Note: the PDK is modified. The flow below ran on ASAP7 with modified .lib files, in which the cells' delays, pin capacitances and power were randomly rescaled. The results are therefore not those of the original ASAP7. The other PDK files (.lef, .gds, wire RC) are unchanged.

[config.mk]
export PLATFORM = asap7
export DESIGN_NAME = sad_writeback_stage_flat
export DESIGN_NICKNAME = d
export VERILOG_FILES = /design/src/rtl/sad_wb_pkg.sv /design/src/rtl/sad_writeback_stage_if.sv /design/src/rtl/sad_lane_adder.sv /design/src/rtl/sad_writeback_stage.sv /design/src/flat_wrapper.sv
export SDC_FILE = /design/constraint.sdc
export NUM_CORES = 2
export LEC_CHECK = 0
export ABC_AREA = 1
export BUFFER_PORTS_ARGS = -buffer_cell BUFx3_ASAP7_75t_R
export CAP_MARGIN = 15
export CELL_PAD_IN_SITES_DETAIL_PLACEMENT = 0
export CELL_PAD_IN_SITES_GLOBAL_PLACEMENT = 1
export CORE_ASPECT_RATIO = 0.9
export CORE_MARGIN = 1
export CORE_UTILIZATION = 45
export CORNER = WC
export CTS_CLUSTER_SIZE = 12
export DETAILED_ROUTE_END_ITERATION = 10
export PLACE_DENSITY_LB_ADDON = 0.05
export REMOVE_ABC_BUFFERS = 1
export SETUP_SLACK_MARGIN = 2.0
export SYNTH_ARGS = -nofsm -noshare
export SYNTH_HDL_FRONTEND = slang
export SYNTH_SLANG_ARGS = --single-unit
export WC_NLDM_LIB_FILES = /design/modified/asap7sc7p5t_AO_RVT_SS_nldm_211120.lib /design/modified/asap7sc7p5t_INVBUF_RVT_SS_nldm_220122.lib /design/modified/asap7sc7p5t_OA_RVT_SS_nldm_211120.lib /design/modified/asap7sc7p5t_SIMPLE_RVT_SS_nldm_211120.lib /design/modified/asap7sc7p5t_SEQ_RVT_SS_nldm_220123.lib
[constraint.sdc]
# times in ps, capacitances in fF
create_clock -name Clk -period 1035 [get_ports Clk]
set_input_delay 155.25 -clock Clk [delete_from_list [all_inputs] [get_ports Clk]]
set_output_delay 155.25 -clock Clk [all_outputs]
set_load 5 [all_outputs]
[src/rtl/sad_wb_pkg.sv]
// Shared types and constants for the MIPS+SAD writeback stage.
package sad_wb_pkg;

  typedef enum logic [1:0] {
    IDLE  = 2'd0,
    ACCUM = 2'd1,
    DONE  = 2'd2
  } sad_state_e;

  localparam logic [2:0] MTR_ALU = 3'd0;
  localparam logic [2:0] MTR_MEM = 3'd1;
  localparam logic [2:0] MTR_PC4 = 3'd2;
  localparam logic [2:0] MTR_HI  = 3'd3;
  localparam logic [2:0] MTR_LO  = 3'd4;
  localparam logic [2:0] MTR_SAD = 3'd5;

  localparam int NUM_PAIRS = 8;

endpackage

[src/rtl/sad_writeback_stage_if.sv]
// MEM/WB-to-register-file bus of the writeback stage; master drives the
// pipeline-register side, slave is the writeback stage itself.
interface sad_writeback_stage_if
  import sad_wb_pkg::*;
#(
  parameter int DATA_W = 32
);
  logic                           iSAD;
  logic                           iRegWriteCtrl;
  logic                           iMove;
  logic                           iZero;
  logic [2:0]                     iMemToReg;
  logic [DATA_W-1:0]              iPCPlus4;
  logic [DATA_W-1:0]              iALUResult;
  logic [DATA_W-1:0]              iMemReadData;
  logic [DATA_W-1:0]              iHi;
  logic [DATA_W-1:0]              iLo;
  logic [4:0]                     iRegDstResult;
  logic [2*DATA_W-1:0]            iHiLoResult;
  logic                           iHiLoWrite;
  logic [NUM_PAIRS*DATA_W-1:0]    iPairA;
  logic [NUM_PAIRS*DATA_W-1:0]    iPairB;

  logic                           oRegWrite;
  logic [4:0]                     oWriteReg;
  logic [DATA_W-1:0]              oWriteData;
  logic                           oHiLoWrite;
  logic [2*DATA_W-1:0]            oHiLoData;
  logic                           Stall;
  logic                           oSADBusy;

  modport master (
    output iSAD, iRegWriteCtrl, iMove, iZero, iMemToReg,
           iPCPlus4, iALUResult, iMemReadData, iHi, iLo,
           iRegDstResult, iHiLoResult, iHiLoWrite, iPairA, iPairB,
    input  oRegWrite, oWriteReg, oWriteData, oHiLoWrite, oHiLoData,
           Stall, oSADBusy
  );

  modport slave (
    input  iSAD, iRegWriteCtrl, iMove, iZero, iMemToReg,
           iPCPlus4, iALUResult, iMemReadData, iHi, iLo,
           iRegDstResult, iHiLoResult, iHiLoWrite, iPairA, iPairB,
    output oRegWrite, oWriteReg, oWriteData, oHiLoWrite, oHiLoData,
           Stall, oSADBusy
  );

endinterface

[src/rtl/sad_lane_adder.sv]
// Adds |A-B| of LANES operand pairs to the running SAD sum in one cycle.
// SAD_SATURATE_EN makes the sum stick at all-ones instead of wrapping.
module sad_lane_adder
  import sad_wb_pkg::*;
#(
  parameter int LANES  = 1,
  parameter int DATA_W = 32
) (
  input  logic [LANES*DATA_W-1:0] i_a,
  input  logic [LANES*DATA_W-1:0] i_b,
  input  logic [DATA_W-1:0]       i_acc,
  output logic [DATA_W-1:0]       o_acc
);

  logic [DATA_W-1:0] w_sum;

  always_comb begin
    logic [DATA_W-1:0] a;
    logic [DATA_W-1:0] b;
    logic [DATA_W-1:0] diff;
`ifdef SAD_SATURATE_EN
    logic [DATA_W:0]   ext;
    ext   = '0;
`endif
    w_sum = i_acc;
    a     = '0;
    b     = '0;
    diff  = '0;
    for (int l = 0; l < LANES; l++) begin
      a    = i_a[l*DATA_W +: DATA_W];
      b    = i_b[l*DATA_W +: DATA_W];
      diff = (a >= b) ? (a - b) : (b - a);
`ifdef SAD_SATURATE_EN
      // Once saturated, any further add carries out or lands on all-ones again.
      ext   = {1'b0, w_sum} + {1'b0, diff};
      w_sum = ext[DATA_W] ? '1 : ext[DATA_W-1:0];
`else
      w_sum = w_sum + diff;
`endif
    end
  end

  assign o_acc = w_sum;

endmodule

[src/rtl/sad_writeback_stage.sv]
// Writeback stage of the MIPS+SAD pipeline: result mux plus multi-cycle SAD
// engine that stalls MEM/WB. Optional macro SAD_SATURATE_EN saturates the SAD sum.
module sad_writeback_stage
  import sad_wb_pkg::*;
#(
  parameter int LANES  = 1,
  parameter int DATA_W = 32
) (
  input  logic                  Clk,
  input  logic                  Reset,
  sad_writeback_stage_if.slave  bus
);

  if (LANES != 1 && LANES != 2 && LANES != 4 && LANES != 8) begin : g_lanesCheck
    $error("sad_writeback_stage: LANES must be 1, 2, 4 or 8");
  end

  localparam logic [3:0] LANES_C = 4'(LANES);
  localparam logic [3:0] PAIRS_C = 4'(NUM_PAIRS);

  sad_state_e                  r_state;
  sad_state_e                  w_nextState;
  logic                        w_stallRaw;
  logic                        r_busy;
  logic [3:0]                  r_cnt;
  logic [3:0]                  w_cntNext;
  logic [DATA_W-1:0]           r_acc;
  logic [DATA_W-1:0]           w_accNext;
  logic [NUM_PAIRS*DATA_W-1:0] r_pairA;
  logic [NUM_PAIRS*DATA_W-1:0] r_pairB;
  logic [4:0]                  r_capDst;
  logic                        r_capRegWrite;
  logic [LANES*DATA_W-1:0]     w_laneA;
  logic [LANES*DATA_W-1:0]     w_laneB;
  logic [DATA_W-1:0]           w_wbSel;
  logic                        r_regWrite;
  logic [4:0]                  r_writeReg;
  logic [DATA_W-1:0]           r_writeData;
  logic                        r_hiLoWrite;
  logic [2*DATA_W-1:0]         r_hiLoData;
  int                          w_base;

  assign w_cntNext = r_cnt + LANES_C;

  always_ff @(posedge Clk or negedge Reset) begin
    if (!Reset) begin
      r_state <= IDLE;
      r_busy  <= 1'b0;
    end else begin
      r_state <= w_nextState;
      r_busy  <= (w_nextState != IDLE);
    end
  end

  always_comb begin
    w_nextState = r_state;
    w_stallRaw  = 1'b0;
    unique case (r_state)
      IDLE: begin
        if (bus.iSAD) begin
          w_stallRaw  = 1'b1;
          w_nextState = ACCUM;
        end
      end
      ACCUM: begin
        w_stallRaw = 1'b1;
        if (w_cntNext == PAIRS_C) w_nextState = DONE;
      end
      DONE:    w_nextState = IDLE;
      default: w_nextState = IDLE;
    endcase
  end

  // In reset the FSM sits in IDLE, so a held iSAD must not leak through.
  assign bus.Stall = Reset & w_stallRaw;

  assign w_base = int'(r_cnt[2:0]);

  always_comb begin
    w_laneA = '0;
    w_laneB = '0;
    for (int l = 0; l < LANES; l++) begin
      w_laneA[l*DATA_W +: DATA_W] = r_pairA[(w_base + l)*DATA_W +: DATA_W];
      w_laneB[l*DATA_W +: DATA_W] = r_pairB[(w_base + l)*DATA_W +: DATA_W];
    end
  end

  sad_lane_adder #(
    .LANES  (LANES),
    .DATA_W (DATA_W)
  ) u_laneAdder (
    .i_a   (w_laneA),
    .i_b   (w_laneB),
    .i_acc (r_acc),
    .o_acc (w_accNext)
  );

  always_comb begin
    w_wbSel = bus.iALUResult;
    case (bus.iMemToReg)
      MTR_MEM: w_wbSel = bus.iMemReadData;
      MTR_PC4: w_wbSel = bus.iPCPlus4;
      MTR_HI:  w_wbSel = bus.iHi;
      MTR_LO:  w_wbSel = bus.iLo;
      MTR_SAD: w_wbSel = r_acc;
      default: w_wbSel = bus.iALUResult;
    endcase
  end

  always_ff @(posedge Clk or negedge Reset) begin
    if (!Reset) begin
      r_cnt         <= '0;
      r_acc         <= '0;
      r_pairA       <= '0;
      r_pairB       <= '0;
      r_capDst      <= '0;
      r_capRegWrite <= 1'b0;
      r_regWrite    <= 1'b0;
      r_writeReg    <= '0;
      r_writeData   <= '0;
      r_hiLoWrite   <= 1'b0;
      r_hiLoData    <= '0;
    end else begin
      case (r_state)
        IDLE: begin
          if (bus.iSAD) begin
            r_pairA       <= bus.iPairA;
            r_pairB       <= bus.iPairB;
            r_capDst      <= bus.iRegDstResult;
            r_capRegWrite <= bus.iRegWriteCtrl;
            r_acc         <= '0;
            r_cnt         <= '0;
            r_regWrite    <= 1'b0;
            r_hiLoWrite   <= 1'b0;
          end else begin
            r_regWrite  <= bus.iRegWriteCtrl & (~bus.iMove | ~bus.iZero);
            r_writeReg  <= bus.iRegDstResult;
            r_writeData <= w_wbSel;
            r_hiLoWrite <= bus.iHiLoWrite;
            r_hiLoData  <= bus.iHiLoResult;
          end
        end
        ACCUM: begin
          r_acc <= w_accNext;
          r_cnt <= w_cntNext;
        end
        DONE: begin
          r_regWrite  <= r_capRegWrite;
          r_writeReg  <= r_capDst;
          r_writeData <= r_acc;
          r_hiLoWrite <= 1'b0;
        end
        default: ;
      endcase
    end
  end

  assign bus.oRegWrite  = r_regWrite;
  assign bus.oWriteReg  = r_writeReg;
  assign bus.oWriteData = r_writeData;
  assign bus.oHiLoWrite = r_hiLoWrite;
  assign bus.oHiLoData  = r_hiLoData;
  assign bus.oSADBusy   = r_busy;

endmodule

[src/flat_wrapper.sv]
// flat-port wrapper written by rule: the top's interface ports become plain ports
module sad_writeback_stage_flat import sad_wb_pkg::*;
#(
  parameter int LANES  = 1,
  parameter int DATA_W = 32
)
  (Clk, Reset, bus_iSAD, bus_iRegWriteCtrl, bus_iMove, bus_iZero, bus_iMemToReg, bus_iPCPlus4, bus_iALUResult, bus_iMemReadData, bus_iHi, bus_iLo, bus_iRegDstResult, bus_iHiLoResult, bus_iHiLoWrite, bus_iPairA, bus_iPairB, bus_oRegWrite, bus_oWriteReg, bus_oWriteData, bus_oHiLoWrite, bus_oHiLoData, bus_Stall, bus_oSADBusy);
  sad_writeback_stage_if #(.DATA_W(DATA_W)) bus_i ();
  input  logic Clk;
  input  logic Reset;
  input wire logic [$bits(bus_i.iSAD)-1:0] bus_iSAD;
  input wire logic [$bits(bus_i.iRegWriteCtrl)-1:0] bus_iRegWriteCtrl;
  input wire logic [$bits(bus_i.iMove)-1:0] bus_iMove;
  input wire logic [$bits(bus_i.iZero)-1:0] bus_iZero;
  input wire logic [$bits(bus_i.iMemToReg)-1:0] bus_iMemToReg;
  input wire logic [$bits(bus_i.iPCPlus4)-1:0] bus_iPCPlus4;
  input wire logic [$bits(bus_i.iALUResult)-1:0] bus_iALUResult;
  input wire logic [$bits(bus_i.iMemReadData)-1:0] bus_iMemReadData;
  input wire logic [$bits(bus_i.iHi)-1:0] bus_iHi;
  input wire logic [$bits(bus_i.iLo)-1:0] bus_iLo;
  input wire logic [$bits(bus_i.iRegDstResult)-1:0] bus_iRegDstResult;
  input wire logic [$bits(bus_i.iHiLoResult)-1:0] bus_iHiLoResult;
  input wire logic [$bits(bus_i.iHiLoWrite)-1:0] bus_iHiLoWrite;
  input wire logic [$bits(bus_i.iPairA)-1:0] bus_iPairA;
  input wire logic [$bits(bus_i.iPairB)-1:0] bus_iPairB;
  output wire logic [$bits(bus_i.oRegWrite)-1:0] bus_oRegWrite;
  output wire logic [$bits(bus_i.oWriteReg)-1:0] bus_oWriteReg;
  output wire logic [$bits(bus_i.oWriteData)-1:0] bus_oWriteData;
  output wire logic [$bits(bus_i.oHiLoWrite)-1:0] bus_oHiLoWrite;
  output wire logic [$bits(bus_i.oHiLoData)-1:0] bus_oHiLoData;
  output wire logic [$bits(bus_i.Stall)-1:0] bus_Stall;
  output wire logic [$bits(bus_i.oSADBusy)-1:0] bus_oSADBusy;
  assign bus_i.iSAD = bus_iSAD;
  assign bus_i.iRegWriteCtrl = bus_iRegWriteCtrl;
  assign bus_i.iMove = bus_iMove;
  assign bus_i.iZero = bus_iZero;
  assign bus_i.iMemToReg = bus_iMemToReg;
  assign bus_i.iPCPlus4 = bus_iPCPlus4;
  assign bus_i.iALUResult = bus_iALUResult;
  assign bus_i.iMemReadData = bus_iMemReadData;
  assign bus_i.iHi = bus_iHi;
  assign bus_i.iLo = bus_iLo;
  assign bus_i.iRegDstResult = bus_iRegDstResult;
  assign bus_i.iHiLoResult = bus_iHiLoResult;
  assign bus_i.iHiLoWrite = bus_iHiLoWrite;
  assign bus_i.iPairA = bus_iPairA;
  assign bus_i.iPairB = bus_iPairB;
  assign bus_oRegWrite = bus_i.oRegWrite;
  assign bus_oWriteReg = bus_i.oWriteReg;
  assign bus_oWriteData = bus_i.oWriteData;
  assign bus_oHiLoWrite = bus_i.oHiLoWrite;
  assign bus_oHiLoData = bus_i.oHiLoData;
  assign bus_Stall = bus_i.Stall;
  assign bus_oSADBusy = bus_i.oSADBusy;
  sad_writeback_stage #(.LANES(LANES), .DATA_W(DATA_W)) u_core (.Clk(Clk), .Reset(Reset), .bus(bus_i));
endmodule
[asap7_excerpts/config.mk]
# Excerpt of asap7/config.mk
# The design's config.mk overrides what is set with ?=.
export DONT_USE_CELLS          = *x1p*_ASAP7* *xp*_ASAP7*
export DONT_USE_CELLS          += SDF* ICG*
export IO_PLACER_H             ?= M4
export IO_PLACER_V             ?= M5
export MIN_ROUTING_LAYER       ?= M2
export MIN_CLK_ROUTING_LAYER   ?= M4
export MAX_ROUTING_LAYER       ?= M7
[asap7_excerpts/tech.lef]
# Excerpt of asap7/lef/asap7_tech_1x_201209.lef
LAYER M2
  TYPE ROUTING ;
  DIRECTION HORIZONTAL ;
  WIDTH 0.018 ;
  PITCH 0.045 0.036 ;
END M2
LAYER M3
  TYPE ROUTING ;
  DIRECTION VERTICAL ;
  PITCH 0.036 ;
  WIDTH 0.018 ;
END M3
LAYER M4
  TYPE ROUTING ;
  DIRECTION HORIZONTAL ;
  PITCH 0.048 ;
  WIDTH 0.024 ;
END M4
LAYER M5
  TYPE ROUTING ;
  DIRECTION VERTICAL ;
  PITCH 0.048 ;
  WIDTH 0.024 ;
END M5
LAYER M6
  TYPE ROUTING ;
  DIRECTION HORIZONTAL ;
  PITCH 0.064 ;
  WIDTH 0.032 ;
END M6
LAYER M7
  TYPE ROUTING ;
  DIRECTION VERTICAL ;
  PITCH 0.064 ;
  WIDTH 0.032 ;
  TYPE ROUTING ;
  DIRECTION VERTICAL ;
END M7
# Excerpt of asap7/lef/asap7sc7p5t_28_R_1x_220121a.lef
SITE asap7sc7p5t
  CLASS CORE ;
  SIZE 0.054 BY 0.270 ;
END asap7sc7p5t
[asap7_excerpts/setRC.tcl]
# Excerpt of asap7/setRC.tcl
# Resistance in kohm and capacitance in fF, per um of wire. Final timing uses extracted values instead.
set_layer_rc -layer M2 -resistance 4.62311E-02 -capacitance 1.84542E-01
set_layer_rc -layer M3 -resistance 3.63251E-02 -capacitance 1.53955E-01
set_layer_rc -layer M4 -resistance 2.03083E-02 -capacitance 1.89434E-01
set_layer_rc -layer M5 -resistance 1.93005E-02 -capacitance 1.71593E-01
set_layer_rc -layer M6 -resistance 1.18619E-02 -capacitance 1.76146E-01
set_layer_rc -layer M7 -resistance 1.25311E-02 -capacitance 1.47030E-01
set_wire_rc -signal -resistance 3.23151E-02 -capacitance 1.73323E-01
set_wire_rc -clock -resistance 5.13971E-02 -capacitance 1.44549E-01
[asap7_excerpts/modified/cells.lib]
/* modified .lib (not the original values) */
/* An excerpt, not the whole library; the values are the modified ones that the flow read. It holds,
   for a selection of cell families, the type with the most instances after synthesis. It also
   covers part of the worst setup path after layout. Some of that path's arcs have their delay
   table, with only the index points near the path's slews and loads. Where several tables fit an
   arc's edges, the slowest sets its delay; tables that set no delay on this path are left out. The
   other tables are samples, cut to their first index points. Units and nominal conditions, the same
   in each file, are given once. Other cells, attributes and tables are omitted. */
/* /design/modified/asap7sc7p5t_AO_RVT_SS_nldm_211120.lib (modified) */
library (asap7sc7p5t_AO_RVT_SS_nldm_211120) {
  delay_model : table_lookup;
  capacitive_load_unit (1,ff);
  leakage_power_unit : "1pW";
  time_unit : "1ps";
  voltage_unit : "1V";
  nom_voltage : 0.63;
  lu_table_template (delay_template_7x7_x1) {
    variable_1 : input_net_transition;
    variable_2 : total_output_net_capacitance;
  }
  power_lut_template (power_template_7x7_x1) {
    variable_1 : input_transition_time;
    variable_2 : total_output_net_capacitance;
  }
  cell (AO21x1_ASAP7_75t_R) {
    area : 0.08748;
    leakage_power () {
      value : 2249.75;
    }
    pin (Y) {
      direction : output;
      function : "(A1 * A2) + (B)";
      max_capacitance : 46.08;
      internal_power () {
        related_pin : "B";
        when : "(!A1 * !A2)";
        rise_power (power_template_7x7_x1) {
          index_1 ("5, 10");
          index_2 ("0.72, 1.44, 2.88");
          values ( \
            "0.0858701, 0.088687, 0.0908398", \
            "0.0833827, 0.0863087, 0.0886649" \
          );
        }
      }
    }
    pin (A1) {
      direction : input;
      capacitance : 0.617407;
    }
    pin (A2) {
      direction : input;
      capacitance : 0.633902;
    }
    pin (B) {
      direction : input;
      capacitance : 0.634969;
    }
  }
  cell (AOI21x1_ASAP7_75t_R) {
    area : 0.11664;
    pin (Y) {
      direction : output;
      function : "(!A1 * !B) + (!A2 * !B)";
      max_capacitance : 23.04;
      timing () {
        related_pin : "A1";
        timing_sense : negative_unate;
        timing_type : combinational;
        cell_fall (delay_template_7x7_x1) {
          index_1 ("10, 20, 40");
          index_2 ("2.88, 5.76");
          values ( \
            "14.9817, 23.3689", \
            "17.0987, 25.6436", \
            "21.8439, 30.3491" \
          );
        }
      }
    }
    pin (A1) {
      direction : input;
      capacitance : 1.23534;
    }
    pin (A2) {
      direction : input;
      capacitance : 1.06242;
    }
    pin (B) {
      direction : input;
      capacitance : 1.27962;
    }
  }
}
/* /design/modified/asap7sc7p5t_INVBUF_RVT_SS_nldm_220122.lib (modified) */
library (asap7sc7p5t_INVBUF_RVT_SS_nldm_211120) {
  lu_table_template (delay_template_7x7_x1) {
    variable_1 : input_net_transition;
    variable_2 : total_output_net_capacitance;
  }
  cell (BUFx2_ASAP7_75t_R) {
    area : 0.0729;
    leakage_power () {
      value : 3243.75;
    }
    pin (Y) {
      direction : output;
      function : "A";
      max_capacitance : 92.16;
    }
    pin (A) {
      direction : input;
      capacitance : 0.683775;
    }
  }
  cell (BUFx3_ASAP7_75t_R) {
    area : 0.08748;
    pin (Y) {
      direction : output;
      function : "A";
      max_capacitance : 92.16;
      timing () {
        related_pin : "A";
        timing_sense : positive_unate;
        timing_type : combinational;
        cell_fall (delay_template_7x7_x1) {
          index_1 ("160, 320");
          index_2 ("2.88, 5.76, 11.52");
          values ( \
            "53.7288, 59.0525, 67.6547", \
            "68.7897, 74.6276, 83.7753" \
          );
        }
      }
    }
    pin (A) {
      direction : input;
      capacitance : 0.793404;
    }
  }
  cell (INVx1_ASAP7_75t_R) {
    area : 0.04374;
    leakage_power () {
      value : 1265.81;
    }
    pin (Y) {
      direction : output;
      function : "!A";
      max_capacitance : 46.08;
      timing () {
        related_pin : "A";
        timing_sense : negative_unate;
        timing_type : combinational;
        cell_fall (delay_template_7x7_x1) {
          index_1 ("20, 40");
          index_2 ("1.44, 2.88");
          values ( \
            "16.4, 23.0458", \
            "22.3568, 30.328" \
          );
        }
      }
    }
    pin (A) {
      direction : input;
      capacitance : 0.526677;
    }
  }
}
/* /design/modified/asap7sc7p5t_OA_RVT_SS_nldm_211120.lib (modified) */
library (asap7sc7p5t_OA_RVT_SS_nldm_211120) {
  lu_table_template (delay_template_7x7_x1) {
    variable_1 : input_net_transition;
    variable_2 : total_output_net_capacitance;
  }
  cell (OAI21x1_ASAP7_75t_R) {
    area : 0.11664;
    leakage_power () {
      value : 1680.1;
    }
    pin (Y) {
      direction : output;
      function : "(!A1 * !A2) + (!B)";
      max_capacitance : 46.08;
      timing () {
        related_pin : "A2";
        timing_sense : negative_unate;
        timing_type : combinational;
        cell_rise (delay_template_7x7_x1) {
          index_1 ("5, 10");
          index_2 ("0.72, 1.44");
          values ( \
            "13.0653, 17.0845", \
            "14.2448, 18.2662" \
          );
        }
      }
    }
    pin (A1) {
      direction : input;
      capacitance : 0.997393;
    }
    pin (A2) {
      direction : input;
      capacitance : 0.848136;
    }
    pin (B) {
      direction : input;
      capacitance : 1.13253;
    }
  }
}
/* /design/modified/asap7sc7p5t_SIMPLE_RVT_SS_nldm_211120.lib (modified) */
library (asap7sc7p5t_SIMPLE_RVT_SS_nldm_211120) {
  lu_table_template (delay_template_7x7_x1) {
    variable_1 : input_net_transition;
    variable_2 : total_output_net_capacitance;
  }
  power_lut_template (power_template_7x7_x1) {
    variable_1 : input_transition_time;
    variable_2 : total_output_net_capacitance;
  }
  cell (AND2x2_ASAP7_75t_R) {
    area : 0.08748;
    pin (Y) {
      direction : output;
      function : "(A * B)";
      max_capacitance : 92.16;
      timing () {
        related_pin : "A";
        timing_sense : positive_unate;
        timing_type : combinational;
        cell_fall (delay_template_7x7_x1) {
          index_1 ("10, 20, 40");
          index_2 ("1.44, 2.88");
          values ( \
            "20.0708, 23.1047", \
            "22.3382, 25.3793", \
            "27.0793, 30.1089" \
          );
        }
      }
    }
    pin (A) {
      direction : input;
      capacitance : 0.447496;
    }
    pin (B) {
      direction : input;
      capacitance : 0.490388;
    }
  }
  cell (AND3x1_ASAP7_75t_R) {
    area : 0.08748;
    leakage_power () {
      value : 1522.88;
    }
    pin (Y) {
      direction : output;
      function : "(A * B * C)";
      max_capacitance : 46.08;
    }
    pin (A) {
      direction : input;
      capacitance : 0.548668;
    }
    pin (B) {
      direction : input;
      capacitance : 0.511133;
    }
    pin (C) {
      direction : input;
      capacitance : 0.510343;
    }
  }
  cell (FAx1_ASAP7_75t_R) {
    area : 0.20412;
    leakage_power () {
      value : 5115.84;
    }
    pin (CON) {
      direction : output;
      function : "(!A * !B) + (!A * !CI) + (!B * !CI)";
      max_capacitance : 46.08;
      timing () {
        related_pin : "A";
        timing_sense : negative_unate;
        timing_type : combinational;
        cell_rise (delay_template_7x7_x1) {
          index_1 ("5, 10, 20");
          index_2 ("0.72, 1.44");
          values ( \
            "24.3802, 32.1797", \
            "25.8044, 33.6277", \
            "28.3199, 36.1711" \
          );
        }
      }
    }
    pin (SN) {
      direction : output;
      function : "(A * B * !CI) + (A * !B * CI) + (!A * B * CI) + (!A * !B * !CI)";
      max_capacitance : 46.08;
    }
    pin (A) {
      direction : input;
      capacitance : 2.00089;
    }
    pin (B) {
      direction : input;
      capacitance : 2.18933;
    }
    pin (CI) {
      direction : input;
      capacitance : 1.66136;
    }
  }
  cell (NAND2x1_ASAP7_75t_R) {
    area : 0.08748;
    leakage_power () {
      value : 1805.22;
    }
    pin (Y) {
      direction : output;
      function : "(!A) + (!B)";
      max_capacitance : 46.08;
      internal_power () {
        related_pin : "B";
        rise_power (power_template_7x7_x1) {
          index_1 ("5, 10, 20");
          index_2 ("0.72, 1.44, 2.88");
          values ( \
            "0.157931, 0.162871, 0.166464", \
            "0.151445, 0.15763, 0.161914", \
            "0.146408, 0.149744, 0.15599" \
          );
        }
      }
    }
    pin (A) {
      direction : input;
      capacitance : 0.906401;
    }
    pin (B) {
      direction : input;
      capacitance : 0.905955;
    }
  }
  cell (NAND2x2_ASAP7_75t_R) {
    area : 0.1458;
    pin (Y) {
      direction : output;
      function : "(!A) + (!B)";
      max_capacitance : 92.16;
      timing () {
        related_pin : "A";
        timing_sense : negative_unate;
        timing_type : combinational;
        cell_fall (delay_template_7x7_x1) {
          index_1 ("20, 40");
          index_2 ("1.44, 2.88");
          values ( \
            "12.0293, 14.9023", \
            "15.0128, 18.485" \
          );
        }
      }
    }
    pin (A) {
      direction : input;
      capacitance : 1.7554;
    }
    pin (B) {
      direction : input;
      capacitance : 1.87273;
    }
  }
  cell (NOR2x1_ASAP7_75t_R) {
    area : 0.08748;
    leakage_power () {
      value : 1339;
    }
    pin (Y) {
      direction : output;
      function : "(!A * !B)";
      max_capacitance : 46.08;
    }
    pin (A) {
      direction : input;
      capacitance : 0.949607;
    }
    pin (B) {
      direction : input;
      capacitance : 0.965211;
    }
  }
  cell (NOR2x2_ASAP7_75t_R) {
    area : 0.1458;
    pin (Y) {
      direction : output;
      function : "(!A * !B)";
      max_capacitance : 92.16;
      timing () {
        related_pin : "A";
        timing_sense : negative_unate;
        timing_type : combinational;
        cell_rise (delay_template_7x7_x1) {
          index_1 ("20, 40");
          index_2 ("2.88, 5.76, 11.52");
          values ( \
            "18.8004, 26.4231, 41.5064", \
            "22.5699, 30.6687, 45.7382" \
          );
        }
      }
    }
    pin (A) {
      direction : input;
      capacitance : 1.82823;
    }
    pin (B) {
      direction : input;
      capacitance : 1.94649;
    }
  }
  cell (OR2x2_ASAP7_75t_R) {
    area : 0.08748;
    leakage_power () {
      value : 1949.85;
    }
    pin (Y) {
      direction : output;
      function : "(A) + (B)";
      max_capacitance : 92.16;
      timing () {
        related_pin : "A";
        timing_sense : positive_unate;
        timing_type : combinational;
        cell_rise (delay_template_7x7_x1) {
          index_1 ("5, 10");
          index_2 ("1.44, 2.88");
          values ( \
            "19.0834, 22.9651", \
            "20.461, 24.339" \
          );
        }
      }
    }
    pin (A) {
      direction : input;
      capacitance : 0.515607;
    }
    pin (B) {
      direction : input;
      capacitance : 0.530635;
    }
  }
  cell (TIEHIx1_ASAP7_75t_R) {
    area : 0.04374;
    leakage_power () {
      value : 1.19623;
    }
    pin (H) {
      direction : output;
      function : "1";
    }
  }
  cell (XOR2x2_ASAP7_75t_R) {
    area : 0.16038;
    leakage_power () {
      value : 3028.21;
    }
    pin (Y) {
      direction : output;
      function : "(A * !B) + (!A * B)";
      max_capacitance : 92.16;
      timing () {
        related_pin : "B";
        timing_sense : negative_unate;
        timing_type : combinational;
        when : "A";
        cell_fall (delay_template_7x7_x1) {
          index_1 ("20, 40, 80");
          index_2 ("1.44, 2.88, 5.76");
          values ( \
            "33.7398, 37.2725, 43.33", \
            "37.2615, 40.7962, 46.8459", \
            "42.3032, 45.843, 51.8985" \
          );
        }
      }
    }
    pin (A) {
      direction : input;
      capacitance : 0.957398;
    }
    pin (B) {
      direction : input;
      capacitance : 1.01831;
    }
  }
}
/* /design/modified/asap7sc7p5t_SEQ_RVT_SS_nldm_220123.lib (modified) */
library (asap7sc7p5t_SEQ_RVT_SS_nldm_220123) {
  lu_table_template (delay_template_7x7) {
    variable_1 : input_net_transition;
    variable_2 : total_output_net_capacitance;
  }
  power_lut_template (passive_power_template_7x1) {
    variable_1 : input_transition_time;
  }
  cell (DFFASRHQNx1_ASAP7_75t_R) {
    area : 0.37908;
    leakage_power () {
      value : 6807.46;
    }
    pin (QN) {
      direction : output;
      function : "IQN";
      max_capacitance : 46.08;
      timing () {
        related_pin : "CLK";
        timing_sense : non_unate;
        timing_type : rising_edge;
        cell_fall (delay_template_7x7) {
          index_1 ("10, 20, 40");
          index_2 ("2.88, 5.76");
          values ( \
            "84.6, 101.029", \
            "87.5464, 103.982", \
            "93.0776, 109.502" \
          );
        }
      }
    }
    pin (CLK) {
      direction : input;
      capacitance : 0.433982;
      internal_power () {
        when : "(!D * !RESETN * !SETN * !QN)";
        rise_power (passive_power_template_7x1) {
          index_1 ("5, 10");
          values ( \
            "0.148588, 0.147487" \
          );
        }
      }
    }
    pin (D) {
      direction : input;
      capacitance : 0.527811;
    }
    pin (RESETN) {
      direction : input;
      capacitance : 0.704025;
    }
    pin (SETN) {
      direction : input;
      capacitance : 1.02641;
    }
    ff (IQN,IQNN) {
      clear : "!SETN";
      clocked_on : "CLK";
      next_state : "!D";
      preset : "!RESETN";
    }
  }
}
The following results are with the modified .lib, not the original.
======== Word-level counts from Yosys, hierarchy flattened ========
Index checks and enable logic that the tools add are counted.
W data, S select, Z words.
word-level totals
  register bits ........................... 660
  bits of input ports ..................... 751
  word-level logic and storage cells ...... 63
operators by class
  $add $sub $neg .......................... 4
  order comparisons ....................... 1
  eq/ne operators ......................... 10
  shift operators ......................... 2
  muxes and demuxes ....................... 19
  bitwise operators ....................... 6
  reduce and logical (&&, ||, !) cells .... 8
operators with widths
  kind                   number
  $shiftx A256 B9 Y32    2
  $pmux W32 S5           1
  $pmux W32 S2           2
  $mux W32               3
  $sub A32 B32 Y32       2
  $add A32 B32 Y32       1
  $ge A32 B32 Y1         1
  $pmux W5 S2            1
  $pmux W4 S2            1
  $reduce_and A2 Y1      4
  $eq A3 B2 Y1 const B   2
  $eq A3 B3 Y1 const B   2
  $pmux W1 S2            3
  $reduce_bool A2 Y1     3
  $mux W5                1
  $add A4 B1 Y4 const B  1
  $eq A4 B4 Y1 const B   1
  $mux W2                2
  $mux W4                1
  $ne A2 B2 Y1 const B   2
  $pmux W2 S2            1
  $eq A3 B1 Y1 const B   1
  $mux W1                3
  $not A1 Y1             3
  5 further kinds        6

======== Depth between registers and ports, before layout ========
  depth after elaboration ................. 5
  mapped depth ............................ 31
  gate-level depth less buffers ........... 27

======== Modules after synthesis ========
From an unflattened synthesis, not the netlist that was laid out.
unflattened totals
  cell total of the unflattened synthesis .. 4921
  area, all modules ....................... 642.468 µm²
by module, submodules not included
  module               instances  cells each  area each (µm²)
  sad_writeback_stage  1          3610        512.924
  sad_lane_adder       1          1311        129.543

======== Worst setup path before layout ========
No wires, ideal clock.
  path kind ............................... reg2reg
  from .................................... reg u_core.r_cnt[0]
  to ...................................... reg u_core.r_acc[24]
  setup time .............................. 26.1 ps
  arrival time ............................ 920.7 ps
  setup slack ............................. 88.2 ps
  stages on the path, launching flop included .. 31
  buffers on the path ..................... 5
  clock period less this slack ............ 946.8 ps
  path through ............................ DFFASRHQNx1 > INVx3 > BUFx6f > BUFx6f > BUFx3 > BUFx2 > NAND2x1 > AO21x1 > AOI21x1 > OR2x2 > INVx1 > NAND2x1 > INVx1 > FAx1 > AOI21x1 > OAI21x1 > AOI21x1 > OAI21x1 > INVx4 > BUFx6f > AO21x1 > FAx1 > INVx1 > AND3x1 > AO21x1 > NAND2x2 > AOI21x1 > NAND2x1 > AND3x1 > OR2x2 > AO21x2
between the ends
  cells in the longest elaborated chain, start to end .. 5
RTL lines
  what                                                       line                                                  text
  start, declared                                            sad_writeback_stage.sv:25                             logic [3:0] r_cnt;
  start signal, assigned                                     sad_writeback_stage.sv:145                            r_cnt <= w_cntNext;
  $shiftx A256 B9 Y32, on equally long branches              sad_writeback_stage.sv:84, sad_writeback_stage.sv:83
  $sub A32 B32 Y32 / $ge A32 B32 Y1 (equally long branches)  sad_lane_adder.sv:32                                  diff = (a >= b) ? (a - b) : (b - a);
  $mux W32 (*)                                               sad_lane_adder.sv:32
  $add A32 B32 Y32 (*)                                       sad_lane_adder.sv:38                                  w_sum = w_sum + diff;
  $pmux W32 S2 (*)                                           sad_writeback_stage.sv:124                            case (r_state)
  end signal, assigned                                       sad_writeback_stage.sv:144                            r_acc <= w_accNext;
  end, declared                                              sad_writeback_stage.sv:27                             logic [DATA_W-1:0] r_acc;
Every way passes the cells marked *; elsewhere a longest branch is shown, timed or not.
A chain may end at the register's enable or synchronous reset.

======== Worst setup path after layout ========
  from .................................... reg u_core.r_cnt[0]
  to ...................................... reg u_core.r_acc[30]
The elaborated chain is that of the path after synthesis.

======== The excerpt's cells in the synthesized netlist ========
cells by type
  cell type                      number  area of all instances (µm²)
  AO21x1                         752     65.785
  DFFASRHQNx1                    660     250.193
  INVx1                          565     24.713
  NAND2x1                        480     41.990
  AOI21x1                        470     54.821
  NOR2x1                         460     40.241
  AND3x1                         378     33.067
  OAI21x1                        248     28.927
  BUFx2                          248     18.079
  AND2x2                         232     20.295
  XOR2x2                         63      10.104
  BUFx3                          32      2.799
  OR2x2                          27      2.362
  NOR2x2                         10      1.458
  NAND2x2                        6       0.875
  FAx1                           3       0.612
  TIEHIx1                        1       0.044
  types not in the excerpt (25)  278     38.316
  total                          4913    634.682

======== Cell delays on the worst setup path of the routed design ========
Loads are pin plus wire capacitance. Wire resistance can move a delay away from a plain table lookup.
launch
  path kind ............................... reg2reg
  launch clock arrival .................... 134.8 ps
arcs
  cell type      pins       transitions   wire delay to the input (ps)  slew at the input (ps)  fanout  load (fF)  cell delay (ps)  arrival at the output (ps)
  DFFASRHQNx1    CLK -> QN  rise -> fall  0.0                           16.9                    2       3.75       91.5             226.3
  BUFx24         A -> Y     fall -> fall  0.2                           56.0                    94      114.02     53.3             279.8
  BUFx3          A -> Y     fall -> fall  115.9                         365.2                   5       4.40       76.1             471.8
  AND2x2         A -> Y     fall -> fall  0.4                           29.0                    1       1.01       23.5             495.7
  OAI21x1        A2 -> Y    fall -> rise  0.1                           8.5                     1       1.11       16.1             511.9
  AOI21x1        A2 -> Y    rise -> fall  0.1                           24.8                    1       0.99       11.4             523.3
  NOR2x1         A -> Y     fall -> rise  0.0                           26.3                    5       5.53       40.5             563.9
  XOR2x2         B -> Y     rise -> fall  2.6                           74.4                    4       4.63       48.6             615.0
  NOR2x1         A -> Y     fall -> rise  0.5                           28.6                    5       4.14       34.9             650.4
  AND2x2         B -> Y     rise -> rise  0.3                           55.3                    4       4.96       35.4             686.2
  NAND2x2        A -> Y     rise -> fall  0.6                           28.8                    2       2.00       14.5             701.3
  INVx1          A -> Y     fall -> rise  0.1                           13.6                    2       2.60       23.8             725.2
  (+2 left out)  -          -             -                             -                       -       -          -                -
  BUFx6f         A -> Y     rise -> rise  0.1                           54.9                    51      54.55      59.4             839.8
  NOR2x1         A -> Y     rise -> fall  32.2                          156.7                   2       2.46       51.9             923.9
  OAI21x1        A1 -> Y    fall -> rise  0.3                           53.0                    1       1.31       27.9             952.1
  AOI21x1        A1 -> Y    rise -> fall  0.1                           34.0                    2       3.96       23.2             975.4
  NOR2x2         A -> Y     fall -> rise  0.9                           32.6                    7       5.80       28.9             1005.2
  AND3x1         B -> Y     rise -> rise  0.8                           42.5                    2       1.68       32.0             1038.0
  INVx1          A -> Y     rise -> fall  0.2                           21.7                    2       1.92       19.1             1057.3
  NOR2x1         A -> Y     fall -> rise  0.1                           23.2                    2       2.39       24.6             1082.0
  AND3x1         A -> Y     rise -> rise  0.2                           35.0                    1       1.00       27.5             1109.7
  NAND2x1        B -> Y     rise -> fall  0.1                           15.4                    2       2.73       17.6             1127.4
  AO31x2         A2 -> Y    fall -> fall  0.3                           29.8                    1       0.89       22.0             1149.7
  OAI21x1        A2 -> Y    fall -> rise  0.0                           9.3                     1       0.73       14.1             1163.8
end of the path
  arrival time ............................ 1163.9 ps
  data required time ...................... 1139.0 ps
  setup slack ............................. -24.9 ps

The following results are with the modified .lib, not the original.
==> metrics <==
boundary pin count=856; pin count of the biggest net entering global routing=146; Post-synth top flop=DFFASRHQNx1; most common cell after layout, fill and taps aside=BUFx3; Synth Cell Area=635 um^2; post-synthesis sequential area ratio=39.4%; synth warn=1; worst path arrival time=1164 ps; Total GRT Usage=13.7%; Post-Synthesis Cells=4913; final setup vio count=18; #FFs+latches synth=660; Die ar.=1560 um^2; CP Class=flop to flop; Post-Route Skew=29.0 ps; fin crit period=1060 ps; CP Max Fanout=94; CTS sink count=660; area of the multi-input gates=335 um^2; Post-route DRC=0; root buffer selected by CTS=BUFx8; max_cap viols=0; CTS tree=done; Clock transition at path regs=17 ps; # fillers=7821; synth unique cells=42; Hold Buf Count CTS=0; outcome=complete, but fails checks; CP Launch Type=flop; synth top area cells=DFFASRHQNx1, AO21x1, AOI21x1; synth-to-layout area growth=19.2%; Worst Slack Setup Final=-24.9 ps; Hold Violations, Final=0; CTS max path bufs=3; WL final=18.5 mm; Reg2Reg Launch Point=u_core.r_cnt[0]; vias in the first global route=44000; H-tree levels=2; first-pass GRT wire length=26.8 mm; diode count=0; RD Place Congestion=0.605; Worst-Skew Late Latency=148 ps; Final period util=102%; Req. time, crit path=1139 ps; drt first pass iters=6; failing checks=slew limit, setup timing; CTS Buf Count=60; via total after detailed routing=49800; Layout Nets=7040; Peak Freq=0.943 GHz; Vias/cell=7.53; worst slew pin tran=390 ps; DR WL/cell=2.79 um; Die X=41.6 um; Row Count=131; DR iter-0 viols=1145; Mapped Avg Cell Area=0.129 um^2; Hold Path Origin=bus_iPairB[175]; I/O Buffers=855; grt ovf=0; Post-synth ARST share=100%; Worst setup EP type=flop; Die Y=37.6 um; share of layout cells above drive strength 1=23.0%; hpwl dp=13.9 mm; Final ANT Viol Nets=0; Placement Setup Slack=7.36 ps; Critical path origin=u_core.r_cnt[0]; Max Slew Vio Count=84; area leader, netlist=DFFASRHQNx1; commonest cells after routing, fill and taps aside=BUFx3, AO21x1, DFFASRHQNx1, TIEHIx1, INVx1; core area=1400 um^2; slew margin rel.=-21.9%; Starting Density=45.4%; storage element area=250 um^2; share of the synthesized area in the top cell type=39.4%; worst min path class=input port to flop
-- cell type report --
cell class                      count  area share [%]
Sequential cell                   660            33.1
Timing Repair Buffer              958            11.6
Tie cell                          660            3.82
Inverter                          568            3.38
Multi-Input combinational cell   3378            44.3
Clock inverter                      1          0.0732
Clock buffer                       61            2.49
Tap cell                          328            1.26
-- sequential cells by signal, indices dropped and copies added, names as in the netlist, 2 cells and up --
signal and flops:
u_core.r_capDst 5, u_core.r_state 2, u_core.bus.oWriteReg 5, u_core.r_pairA 256, u_core.r_cnt 4, u_core.r_pairB 256
u_core.r_acc 32, u_core.bus.oWriteData 32, u_core.bus.oHiLoData 64
-- metal layers --
metal	wire length (um)	share of wire (%)	track usage, %	vias to the layer above
M2	7100	38	33.6	27800
M7	0	0	0	-
M5	770	4.2	3.59	10
M1	-	-	-	18200
M4	2030	11	3.85	609
M3	8570	46	26.6	3197
M6	3	0.016	0	0
-- path summary, 6_finish.rpt --
| kind | cells after the start | slack [ps] | endpoint |
|---|---|---|---|
| setup / recovery | 25 | -25 | u_core.r_acc[30] |
| hold / removal | 2 | 28 | u_core.r_pairB[175] |
| setup reg to reg | 25 | -25 | u_core.r_acc[30] |
| hold reg to reg | 1 | 63 | u_core.bus.oWriteData[18] |
| max in group asynchronous | 3 | 723 | u_core.r_pairB[185] |
| min in group asynchronous | 2 | 69 | u_core.r_pairA[202] |
-- cell families after synthesis --
group	synth area share, %
buffers and inverters	7.80
xor gates and xnor gates	2.18
AOI/OAI and AO/OA	27.8
adders and majority gates	0.117
DFF	39.4
and+or+nand+nor	22.7
other	0.00689
-- metrics by stage --
stage / setup TNS (ps) / instance area [um^2] / std cells / hold slack (ps) / util [%]
2_1_floorplan: -1360960 / 639 / 5266 / 61.4 / -
3_3_place_gp: 0 / 734 / 6539 / 63.1 / 52.5
3_5_place_dp: 0 / 734 / 6539 / 63.3 / 52.5
4_1_cts: 0 / 754 / 6601 / 16.5 / 53.9
5_1_grt: -473 / 756 / 6614 / 17.2 / 54.1
6_report: -150 / 756 / 6614 / 28.1 / 54.1
-- critical path, cell delays in order (launching register included) --
cell         delay, ps
DFFASRHQNx1         92
BUFx24              53
BUFx3               76
AND2x2              24
OAI21x1             16
AOI21x1             11
NOR2x1              41
XOR2x2              49
NOR2x1              35
AND2x2              35
NAND2x2             15
INVx1               24
AOI21x1             21
OAI21x1             33
BUFx6f              59
NOR2x1              52
OAI21x1             28
AOI21x1             23
NOR2x2              29
AND3x1              32
INVx1               19
NOR2x1              25
AND3x1              28
NAND2x1             18
AO31x2              22
OAI21x1             14
-- what timing repair did --
action / in CTS / in global routing
setup buffers: 0 / 7
pin swaps: 0 / 1
resized for setup: 1 / 14
gates cloned: 0 / 4
setup endpoints to repair: 2 / 27
-- synthesized netlist by cell type (27+ instances only) --
library cell    n
BUFx2         248
XOR2x2         63
AO22x1         29
NOR2x1        460
DFFASRHQNx1   660
OR2x2          27
BUFx3          32
NAND2x1       480
AO221x1        27
AND3x1        378
AO21x1        752
AOI22x1        54
OA21x2         43
AND2x2        232
INVx1         565
OAI21x1       248
AOI21x1       470
Power is left out: the tool's default activity adds up to more than one toggle a clock period on the data nets, which glitch-free logic cannot reach.
